## src/rtl/alu_arbiter.sv

```systemverilog
// Two-requester round-robin front end for a shared ALU: grants one operation,
// drives the ALU for a single cycle, then holds the response until it is taken.
module alu_arbiter (
  input  logic        clk,
  input  logic        reset,
  input  logic        req0_valid,
  input  logic        req1_valid,
  input  logic [15:0] req0_a,
  input  logic [15:0] req0_b,
  input  logic [15:0] req1_a,
  input  logic [15:0] req1_b,
  input  logic [2:0]  req0_op,
  input  logic [2:0]  req1_op,
  output logic        req0_ready,
  output logic        req1_ready,
  output logic [15:0] alu_tmp1,
  output logic [15:0] alu_tmp2,
  output logic [2:0]  alu_op,
  output logic        alu_enable,
  input  logic [15:0] alu_result,
  input  logic        alu_zero,
  input  logic        alu_carry,
  input  logic        alu_sign,
  output logic        resp_valid,
  input  logic        resp_ready,
  output logic        resp_id,
  output logic [15:0] resp_data,
  output logic        resp_zero,
  output logic        resp_carry,
  output logic        resp_sign,
  output logic        resp_err
);

  typedef enum logic [1:0] {IDLE, EXEC, RESP} state_t;

  state_t      state;
  state_t      state_next;
  logic        prio;
  logic        winner;
  logic        accept;
  logic        req_err;
  logic [15:0] win_a;
  logic [15:0] win_b;
  logic [2:0]  win_op;

  // Round-robin pick; reset gates accept so nothing is granted while reset is high.
  always_comb begin
    winner = 1'b0;
    if (req0_valid && req1_valid) begin
      winner = prio;
    end else if (req1_valid) begin
      winner = 1'b1;
    end
    accept  = (state == IDLE) && !reset && (req0_valid || req1_valid);
    win_a   = winner ? req1_a  : req0_a;
    win_b   = winner ? req1_b  : req0_b;
    win_op  = winner ? req1_op : req0_op;
    req_err = (win_op > 3'd4) ||
              (((win_op == 3'd3) || (win_op == 3'd4)) && (win_b == 16'd0));
  end

  always_ff @(posedge clk or posedge reset) begin
    if (reset) begin
      state <= IDLE;
    end else begin
      state <= state_next;
    end
  end

  // Illegal ops and divide-by-zero skip the ALU and go straight to the response.
  always_comb begin
    state_next = state;
    case (state)
      IDLE: begin
        if (accept) begin
          state_next = req_err ? RESP : EXEC;
        end
      end
      EXEC:    state_next = RESP;
      RESP: begin
        if (resp_ready) begin
          state_next = IDLE;
        end
      end
      default: state_next = IDLE;
    endcase
  end

  always_comb begin
    req0_ready = accept && !winner;
    req1_ready = accept && winner;
    alu_enable = (state == EXEC);
    resp_valid = (state == RESP);
  end

  // Operand registers only move on accept, so the ALU sees stable inputs in EXEC.
  always_ff @(posedge clk or posedge reset) begin
    if (reset) begin
      prio       <= 1'b0;
      alu_tmp1   <= 16'd0;
      alu_tmp2   <= 16'd0;
      alu_op     <= 3'd0;
      resp_id    <= 1'b0;
      resp_data  <= 16'd0;
      resp_zero  <= 1'b0;
      resp_carry <= 1'b0;
      resp_sign  <= 1'b0;
      resp_err   <= 1'b0;
    end else if (accept) begin
      alu_tmp1 <= win_a;
      alu_tmp2 <= win_b;
      alu_op   <= win_op;
      resp_id  <= winner;
      prio     <= !winner;
      if (req_err) begin
        resp_data  <= 16'd0;
        resp_zero  <= 1'b0;
        resp_carry <= 1'b0;
        resp_sign  <= 1'b0;
        resp_err   <= 1'b1;
      end
    end else if (state == EXEC) begin
      resp_data  <= alu_result;
      resp_zero  <= alu_zero;
      resp_carry <= alu_carry;
      resp_sign  <= alu_sign;
      resp_err   <= 1'b0;
    end
  end

endmodule

```

## config.mk

```make
export PLATFORM = ihp-sg13g2
export DESIGN_NAME = alu_arbiter
export DESIGN_NICKNAME = d
export VERILOG_FILES = /design/src/rtl/alu_arbiter.sv
export SDC_FILE = /design/constraint.sdc
export NUM_CORES = 1
export LEC_CHECK = 0
export BUFFER_PORTS_ARGS = -buffer_cell sg13g2_buf_4
export CORE_UTILIZATION = 49
export DETAILED_ROUTE_END_ITERATION = 7
export PLACE_DENSITY = 0.84
export SLEW_MARGIN = 10
export SYNTH_ARGS = -nofsm -noshare
export SYNTH_HDL_FRONTEND = slang
export SYNTH_SLANG_ARGS = --single-unit
```

## constraint.sdc

```tcl
create_clock -name clk -period 1.7 [get_ports clk]
set_input_delay 0.17 -clock clk [delete_from_list [all_inputs] [get_ports clk]]
set_output_delay 0.17 -clock clk [all_outputs]
set_load 0.005 [all_outputs]
```

==> results of run 1 <==
[logic make-up (layout without fill, tap and decap cells)]
logic type | after synthesis | after routing | synth area share, %
muxes | 71 | 71 | 23.02
DFF | 59 | 59 | 51.58
AOI/OAI and AO/OA | 51 | 51 | 9.020
and+or+nand+nor | 70 | 70 | 12.50
buffers and inverters | 21 | 212 | 3.885
[Yosys cell counts (all sizes together) (3+ instances only)]
cell / n
a21oi: 6
a22oi: 20
o21ai: 23
nor2: 5
inv: 4
nor2b: 3
nor3: 4
mux2: 71
buf: 17
nand2: 23
and2: 22
dfrbpq: 59
nor4: 8
nand2b: 4
[repair_timing]
action,CTS,global route
hold buffers,0,0
resized for setup,0,1
setup endpoints to repair,0,1
[sequential cells by signal, summed over array words and instances, names as in the netlist]
| register | flops |
|---|---|
| state | 2 |
| alu_tmp2 | 16 |
| resp_id | 1 |
| resp_zero | 1 |
| prio | 1 |
| resp_err | 1 |
| resp_data | 16 |
| resp_carry | 1 |
| alu_op | 3 |
| resp_sign | 1 |
| alu_tmp1 | 16 |
[worst min path at each step]
stage / start / end / slack (ps)
final: alu_result[4] / resp_data[4]$_DFFE_PP0P_ / 50
after global routing: alu_result[5] / resp_data[5]$_DFFE_PP0P_ / 30
after detailed placement: alu_tmp1[15]$_DFFE_PP0P_ / alu_tmp1[15]$_DFFE_PP0P_ / 310
after global placement: resp_id$_DFFE_PP0P_ / resp_id$_DFFE_PP0P_ / 300
after CTS: alu_result[4] / resp_data[4]$_DFFE_PP0P_ / 40
after floorplan: prio$_DFFE_PP0P_ / prio$_DFFE_PP0P_ / 280
[where the power goes]
part           switching, mW  internal, mW
combinational          0.695          1.25
clock                  0.389         0.715
sequential             0.242          2.73
total                   1.33          4.70
[per-stage QoR]
| step | worst slack [ps] | cell area [um^2] |
|---|---|---|
| final | 190.9 | 8294 |
| after global routing | 58.06 | 8294 |
| after CTS | 101.5 | 8292 |
| after detailed placement | 396.5 | 7873 |
| after global placement | 453.2 | 7873 |
| after floorplan | 287.3 | 5605 |
[critical path: stages, from the launching register on]
cell      delay, ps
dfrbpq_1        190
nor3_1          150
nor2b_1         150
buf_2           150
buf_2           150
and2_1          120
buf_4           100
[metal layers]
metal	vias up	GRT usage, %
Metal1	1406	-
Metal3	57	14.59
Metal4	2	0.1846
Metal5	-	0
Metal2	1157	24.43
[layout make-up]
| cell class | count | area (um^2) |
|---|---|---|
| Timing Repair Buffer | 186 | 2466 |
| Sequential cell | 59 | 2890 |
| Fill cell | 452 | 2582 |
| Inverter | 4 | 21.77 |
| Multi-Input combinational cell | 192 | 2497 |
| Clock buffer | 17 | 391.9 |
| Clock inverter | 5 | 27.22 |
==> out/summary.txt, run 1 <==
Cell count after placement -> 441
Post-Synthesis Cells -> 272
Total via count in the routed design -> 2622
Worst-Margin Slew -> 275.3 ps
Crit-path max FO -> 8
Nets in the synthesized netlist -> 366
DRT iter0 DRCs -> 174
Number of cells traversed by the worst hold path -> 3
Cell type with the largest total area after synthesis -> dfrbpq_1
Max-cap violation count -> 0
Ratio of cells with drive above 1 in the final layout -> 40.17%
Worst reg2reg endpoint -> alu_tmp1[4]$_DFFE_PP0P_
Total number of clock tree sinks -> 59
H-Tree Depth -> 4
Starting Density -> 51.53%
Leading cell types in the layout, fill and taps excluded -> buf_4 (154), mux2_1 (70), dfrbpq_1 (59), buf_1 (30), o21ai_1 (23)
HPWL reported at the end of detailed placement -> 11.61 mm
Detailed-route wire length per cell -> 29.85 um
Max-fanout violation count -> 1
Clock insertion delay at the later pin of the skew report -> 320 ps
Post-layout utilization of the core -> 76.26%
Root cell of the clock tree -> buf_4
Combined global-route utilization of all metal layers -> 9.519%
CTS clk-pin slew, worst paths -> 30 ps
Die extent in x -> 142.0 um
Nets@finish -> 554
Worst reg-to-reg path cell count -> 6
Combined area of all synthesized cells -> 5605 um^2
Cell types with the largest area share after synthesis -> dfrbpq_1 (52%), mux2_1 (23%), a22oi_1 (3.9%)
Detailed-routing iteration count for the pre-antenna-repair pass -> 4
Number of nets with antenna violations after routing -> 0
Top-level I/O count -> 154
Peak ir drop on the vdd network -> 24790 uV
Critical path data arrival time -> 1340 ps
F_max -> 0.6626 GHz
Synth unique cells -> 23
Synthesis-stage register bit count -> 59
Standard-cell rows -> 27
Sequential cell area fraction in the yosys report -> 51.58%
Start-to-end type of the worst setup path -> reg2out
Largest net degree at the start of global routing -> 17
Category of the worst setup path launch point -> register
Critical path data required time -> 1530 ps
Top flip-flop cell by instance count after synthesis -> dfrbpq_1
Power per Cell Area -> 726.6 nW/um^2
CTS max path bufs -> 2
First-pass GRT wire length -> 20.75 mm
Crit path to -> req0_ready
Total Metal3 wirelength after detailed routing -> 5.926 mm
Area share of the largest cell type after synthesis -> 51.58%
Leading cell type in the layout, fill and taps excluded -> buf_4
Final Hold Viols -> 0
RSZ-0062 raised after global routing -> false
Design Power -> 6.027 mW
Yosys warning total -> 1
Area of the core -> 10880 um^2
Routed Metal2 length -> 7.485 mm
Final count of pins violating max slew -> 0
Port Buffer Count -> 153
Total Routed Length -> 13.82 mm
Worst hold slack -> 51.72 ps
Post-route fraction of the period consumed by the critical path -> 88.77%
Average size of a mapped cell -> 20.61 um^2
Tap Cells -> 0
Height of the die -> 142.0 um
Final cell count without fillers -> 463
Run status -> finished, violations left
Capturing element type of the critical path -> output pin
Total of endpoints with negative setup slack in the final report -> 0
Maximum clock skew at final layout -> 2.608 ps
Setup tns final -> 0 ps
Number of clock buffers inserted by TritonCTS -> 17
Syn-to-layout area delta -> 47.98%
CTS tree -> done
Setup slack of the most critical reg-to-reg path -> 400 ps
Post-CTS setup buffer count -> 0
Top layer reached by signal wires -> Metal5
Final RePlAce weighted congestion -> 0.5868
Crit path from -> state[0]$_DFFE_PP0P_
Initial antenna violation count -> 0
Area of the die -> 20150 um^2
Remaining DRCs -> 0
Class of the worst hold path -> in2reg
Metal4 wire length -> 402 um
Cell leakage power -> 242.0 nW
Overflow left after global routing -> 0
Number of global-route vias before repair -> 2919
N_diodes -> 0
DR vias/cell -> 5.663
Failing checks -> max-fanout violations
Final Critical Period -> 1509 ps
Worst flop-to-flop path startpoint -> prio$_DFFE_PP0P_
Max-slew headroom at the worst pin -> 89.02%
(Power assumes the default switching activity.)
==> run 2: changes to the inputs <==
CORE_ASPECT_RATIO = 1.25   (was default)
REMOVE_ABC_BUFFERS = 1   (was default)
==> run 2 against run 1 <==
  * The flow still finishes with violations (max-fanout violations)
  * Non-clock buffer count is 2 higher
  * Clock skew grew 0.98 ps
  * Cell area increased by 0.15%
  * Global-route usage grew 0.25 points
  * Maximum frequency grew 1.7%
  * Critical path depth decreased by 2
  * Critical endpoint is now alu_enable
  * Largest cell class unchanged
==> out/summary.txt, run 2 (synthesis gave the netlist of run 1 again) <==
Largest net degree at the start of global routing -> 17
Worst-Margin Slew -> 326.2 ps
Number of global-route vias before repair -> 2964
Metal2 track demand over resource in global routing -> 24.20%
Layer with the highest usage -> Metal2
Nets@finish -> 556
Final Critical Period -> 1485 ps
Post-route fraction of the period consumed by the critical path -> 87.33%
Tap Cells -> 0
Final Hold Viols -> 0
Final cell count without fillers -> 465
RSZ-0062 raised after global routing -> false
Start-to-end type of the worst setup path -> reg2out
Worst reg-to-reg path cell count -> 4
Detailed-route wire length per cell -> 30.03 um
Critical path data required time -> 1530 ps
Critical path data arrival time -> 1310 ps
Worst Hold Endpoint -> resp_sign$_DFFE_PP0P_
Share of power burned in the clock network -> 18.5%
Die extent in x -> 130.7 um
Area of the core -> 11140 um^2
Syn-to-layout area delta -> 48.20%
Max-fanout violation count -> 1
Starting Density -> 50.33%
Run status -> finished, violations left
Cts hold-fix bufs -> 0
DRT iter0 DRCs -> 196
Number of clock buffers inserted by TritonCTS -> 17
Combined global-route utilization of all metal layers -> 9.767%
Clock insertion delay at the later pin of the skew report -> 330 ps
Registers with the most flip-flops -> alu_tmp1 x16, alu_tmp2 x16, resp_data x16
Final count of pins violating max slew -> 0
First-pass GRT wire length -> 21.46 mm
CTS tree -> done
Proportion of power drawn by flip-flops and latches -> 49.1%
Initial antenna violation count -> 0
Leading cell type in the layout, fill and taps excluded -> buf_4
N_diodes -> 0
Category of the worst setup path launch point -> register
Final RePlAce weighted congestion -> 0.5986
Crit-path max FO -> 8
Proportion of power drawn by combinational gates -> 32.3%
F_max -> 0.6736 GHz
Cell leakage power -> 263.5 nW
HPWL reported at the end of detailed placement -> 11.62 mm
Post-layout utilization of the core -> 74.58%
Max-cap violation count -> 0
Global Route Metal4 Usage -> 0.2119%
Total of endpoints with negative setup slack in the final report -> 0
Cell count after placement -> 443
Area of the die -> 20200 um^2
Total via count in the routed design -> 2656
Internal power component -> 4.700 mW
Metal3 track demand over resource in global routing -> 15.77%
Psw -> 1.329 mW
Failing checks -> max-fanout violations
Number of cells traversed by the worst hold path -> 3
Leading cell types in the layout, fill and taps excluded -> buf_4 (154), mux2_1 (70), dfrbpq_1 (59), buf_1 (33), o21ai_1 (23)
Standard-cell rows -> 31
Worst flop-to-flop path startpoint -> state[0]$_DFFE_PP0P_
Detailed-routing iteration count for the pre-antenna-repair pass -> 4
Class of the worst hold path -> in2reg
CTS clk-pin slew, worst paths -> 30 ps
Top-level I/O count -> 154
Hold wc startpoint -> alu_sign
H-Tree Depth -> 4
Max-slew headroom at the worst pin -> 86.99%
CTS max path bufs -> 2
Overflow left after global routing -> 0
Gates resized, CTS repair -> 0
Peak ir drop on the vdd network -> 11170 uV
Post-CTS setup buffer count -> 0
Remaining DRCs -> 0
Capturing element type of the critical path -> output pin
Root cell of the clock tree -> buf_4
Fill cell total of the finished layout -> 464
Number of nets with antenna violations after routing -> 0
Net Sw Frac -> 22.05%
Setup slack of the most critical reg-to-reg path -> 430 ps
Total Routed Length -> 13.97 mm
Post-Place Cell Area -> 7887 um^2
Height of the die -> 154.6 um
Ratio of cells with drive above 1 in the final layout -> 39.78%
Total number of clock tree sinks -> 59
Worst reg2reg endpoint -> alu_tmp2[3]$_DFFE_PP0P_
Final non-filler cell area -> 8306 um^2
DR vias/cell -> 5.712
Maximum clock skew at final layout -> 3.592 ps
Power per Cell Area -> 725.9 nW/um^2
Port Buffer Count -> 153
## run 2: cell types whose count changed in the layout (fill, tap and decap cells not counted), sizes merged
| cell | previous run | this run |
|---|---|---|
| buf | 203 | 205 |
## run 2: worst max path at each step
stage                                    end  slack [ps]                 start  cells past startpoint
floorplan              alu_op[0]$_DFFE_PP0P_        -240  state[1]$_DFFE_PP0P_                      3
global placement    alu_tmp1[11]$_DFFE_PP0P_         460                 reset                      5
detailed placement   alu_tmp1[0]$_DFFE_PP0P_         420                 reset                      5
CTS                               alu_enable         230  state[0]$_DFFE_PP0P_                      4
global route                      alu_enable         140  state[0]$_DFFE_PP0P_                      4
finish                            alu_enable         220  state[0]$_DFFE_PP0P_                      4
## run 2: area by class of cell
cell class | instances | area, um^2 | share of cell area (%)
inverters | 4 | 21.77 | 0.2621
multi-input cells | 192 | 2497 | 30.06
flip-flops and latches | 59 | 2890 | 34.80
repair buffers | 188 | 2478 | 29.84
clock buffers | 17 | 391.9 | 4.718
clock inverters | 5 | 27.22 | 0.3277
## run 2: per-layer routing
metal / routed length, um / vias to the layer above
Metal5: 0 / -
Metal4: 183 / 0
Metal3: 6716 / 36
Metal2: 7066 / 1205
Metal1: - / 1415
## run 2: stage by stage
stage | hold slack [ps] | setup slack (ps) | power, mW | setup TNS (ps)
2_1_floorplan | 277.7 | -243.5 | 3.805 | -9085
3_3_place_gp | 296.9 | 455.2 | 4.885 | 0
3_5_place_dp | 308.8 | 421.8 | 4.947 | 0
4_1_cts | 34.52 | 230.5 | 6.075 | 0
5_1_grt | 29.09 | 144.2 | 6.334 | 0
6_report | 50.14 | 215.4 | 6.030 | 0
## run 2: worst max-delay path: stages, from the launching register on
cell      delay [ps]
dfrbpq_1         200
nand2b_1         220
inv_1            200
buf_1            220
buf_4            150
## run 2: power by group through the flow
stage | clock [mW] | sequential (mW) | combinational [mW]
6_report | 1.12 | 2.96 | 1.95
5_1_grt | 1.20 | 3.03 | 2.11
4_1_cts | 1.13 | 2.97 | 1.97
3_5_place_dp | 0 | 2.97 | 1.97
3_3_place_gp | 0 | 2.97 | 1.92
2_1_floorplan | 0 | 2.93 | 0.874
==> run 3: changes to the inputs <==
ABC_AREA = 1   (was default)
CORE_UTILIZATION = 50   (was 49)
HOLD_SLACK_MARGIN = 0.06   (was default)
PLACE_DENSITY = 0.88   (was 0.84)
clock period = 1.85 ns   (was 1.7 ns; I/O delays follow)
==> run 3 against run 2 <==
  * The run still ends with max-fanout violations unresolved
  * Combinational power is 9% lower
  * Sequential cell count stayed put
  * Global-route usage is 1.3 points higher
  * Worst hold slack better by 24 ps
  * Clock skew is 2.1 ps higher
  * Wire length is 5.6% higher
  * Critical path type is now reg2reg
  * Largest power group unchanged
  * Highest routed layer unchanged
==> out/summary.txt, run 3 <==
Setup tns final -> 0 ps
Registers with the most flip-flops -> alu_tmp1 x16, alu_tmp2 x16, resp_data x16
Die extent in x -> 125.8 um
HPWL reported at the end of detailed placement -> 11.14 mm
Top-level I/O count -> 154
Starting Density -> 52.07%
Final count of pins violating max slew -> 0
Fill cell total of the finished layout -> 327
Peak ir drop on the vdd network -> 6955 uV
Port Buffer Count -> 153
Area of the die -> 18680 um^2
Total Routed Length -> 14.75 mm
Ratio of cells with drive above 1 in the final layout -> 35.54%
Capturing element type of the critical path -> register
Setup slack of the critical path after layout -> 166.0 ps
Area of the core -> 9892 um^2
Final cell count without fillers -> 543
Synth unique cells -> 21
Tap Cells -> 0
CTS max path bufs -> 2
Class of the worst hold path -> in2reg
Leading cell types in the layout, fill and taps excluded -> buf_4 (154), nand2_1 (99), dfrbpq_1 (59), dlygate4sd3_1 (46), nand3_1 (39)
Global Route Metal4 Usage -> 0.2822%
Leading cell type in the layout, fill and taps excluded -> buf_4
Height of the die -> 148.5 um
Worst Hold Endpoint -> alu_tmp1[0]$_DFFE_PP0P_
Remaining DRCs -> 0
Crit-path max cell delay -> 390 ps
N_diodes -> 0
Syn-to-layout area delta -> 66.85%
Run status -> finished, violations left
Number of global-route vias before repair -> 3067
CTS tree -> done
RSZ-0062 raised after global routing -> false
Standard cell with the maximum stage delay on the critical path -> dlygate4sd3_1
Standard-cell rows -> 29
Worst-Margin Slew -> 297.0 ps
Final Critical Period -> 1684 ps
Root cell of the clock tree -> buf_4
Cell type with the largest total area after synthesis -> dfrbpq_1
CTS clk-pin slew, worst paths -> 30 ps
Post-layout utilization of the core -> 86.89%
Number of clock buffers inserted by TritonCTS -> 17
Clock insertion delay at the later pin of the skew report -> 330 ps
Number of cells traversed by the worst hold path -> 3
Design Power -> 5.591 mW
Overflow left after global routing -> 0
Commonest cells post-synth -> nand2_1 (99), dfrbpq_1 (59), nand3_1 (39), mux2_1 (19), nand2_2 (19)
Final non-filler cell area -> 8595 um^2
Critical path data required time -> 2060 ps
Nets@finish -> 634
Number of nets with antenna violations after routing -> 0
Cell leakage power -> 178.7 nW
Top flip-flop cell by instance count after synthesis -> dfrbpq_1
Post-route fraction of the period consumed by the critical path -> 91.03%
Total Metal3 wirelength after detailed routing -> 5.720 mm
Layer with the highest usage -> Metal2
DR vias/cell -> 5.455
Setup slack of the most critical reg-to-reg path -> 170 ps
Cell with the most instances after synthesis -> nand2_1
Cells along the critical path -> nor4_2 > inv_1 > nor2_2 > buf_1 > a22oi_1 > o21ai_1 > dlygate4sd3_1
Largest net degree at the start of global routing -> 17
Count of buffering cells on the critical path with inverters included -> 3
Initial antenna violation count -> 0
F_max -> 0.5938 GHz
Power per Cell Area -> 650.5 nW/um^2
Post-Synthesis Cells -> 307
Post-CTS setup buffer count -> 0
Failing checks -> max-fanout violations
Total of endpoints with negative setup slack in the final report -> 0
CP top delay family -> buffers and inverters
Critical path data arrival time -> 1900 ps
Worst hold slack -> 74.43 ps
Final RePlAce weighted congestion -> 0.5273
Metal2 track demand over resource in global routing -> 31.35%
Metal3 track demand over resource in global routing -> 14.90%
Final Hold Viols -> 0
Category of the worst setup path launch point -> register
Max-slew headroom at the worst pin -> 88.16%
Detailed-route wire length per cell -> 27.16 um
Detailed-routing iteration count for the pre-antenna-repair pass -> 4
Worst reg-to-reg path cell count -> 7
Cell count after placement -> 475
H-Tree Depth -> 4
Average size of a mapped cell -> 16.78 um^2
First-pass GRT wire length -> 22.00 mm
Max-fanout violation count -> 1
Maximum clock skew at final layout -> 5.725 ps
Synthesis-stage register bit count -> 59
Area share of the largest cell type after synthesis -> 56.11%
Worst flop-to-flop path startpoint -> state[1]$_DFFE_PP0P_
Crit-path max FO -> 8
Sequential cell area fraction in the yosys report -> 56.11%
Start-to-end type of the worst setup path -> reg2reg
Total via count in the routed design -> 2962
Metal4 wire length -> 516 um
Combined global-route utilization of all metal layers -> 11.08%
Post-placement setup slack -> 211.9 ps
Max-cap violation count -> 0
Routed Metal2 length -> 8.509 mm
Combined area of all synthesized cells -> 5151 um^2
Worst reg2reg endpoint -> alu_tmp1[11]$_DFFE_PP0P_
Cell types with the largest area share after synthesis -> dfrbpq_1 (56%), nand2_1 (14%), nand3_1 (6.9%)
Yosys warning total -> 1
Post-Place Cell Area -> 7425 um^2
DRT iter0 DRCs -> 216
Hold wc startpoint -> req1_a[0]
Total number of clock tree sinks -> 59
[run 3: area by class of cell]
class	count	area, um^2	area share, %
multi-input combinational	216	1998	23.24
timing repair buffer	229	3190	37.11
sequential	59	2890	33.63
clock buffer	17	391.9	4.560
clock inverter	5	27.22	0.3167
inverter	17	97.98	1.140
[run 3: per-layer routing]
layer / share of wire, % / vias to the layer above
Metal5: 0 / -
Metal4: 3.5 / 0
Metal3: 39 / 74
Metal2: 58 / 1371
Metal1: - / 1517
[run 3: where the power goes]
group          internal [mW]  total, mW  switching, mW
clock                  0.658       1.02          0.359
sequential              2.57       2.81          0.241
combinational           1.11       1.77          0.659
total                   4.33       5.59           1.26
[run 3: what timing repair did]
item / in CTS / in global routing
endpoints found under the hold margin: 34 / 3
hold buffers: 43 / 3
resized for setup: 0 / 0
[run 3: how the worst max path moves through the flow]
stage / start / end / depth (start not counted)
after global routing: state[1]$_DFFE_PP0P_ / alu_tmp1[11]$_DFFE_PP0P_ / 6
after floorplan: state[1]$_DFFE_PP0P_ / alu_tmp1[0]$_DFFE_PP0P_ / 5
final: state[1]$_DFFE_PP0P_ / alu_tmp1[11]$_DFFE_PP0P_ / 7
after CTS: state[1]$_DFFE_PP0P_ / alu_tmp1[12]$_DFFE_PP0P_ / 6
after detailed placement: req0_valid / resp_data[8]$_DFFE_PP0P_ / 13
after global placement: req0_valid / resp_data[6]$_DFFE_PP0P_ / 13
[run 3: cells by family (layout without fill, tap and decap cells)]
| group | count (synthesis) | in the layout | share of synthesized area, % |
|---|---|---|---|
| and+or+nand+nor | 176 | 176 | 28.00 |
| DFF | 59 | 59 | 56.11 |
| buffers and inverters | 32 | 268 | 5.108 |
| AOI/OAI and AO/OA | 21 | 21 | 4.082 |
| muxes | 19 | 19 | 6.693 |
[run 3: worst min-delay path: stages]
cell     delay (ps)
buf_4            60
a22oi_1          70
o21ai_1          50
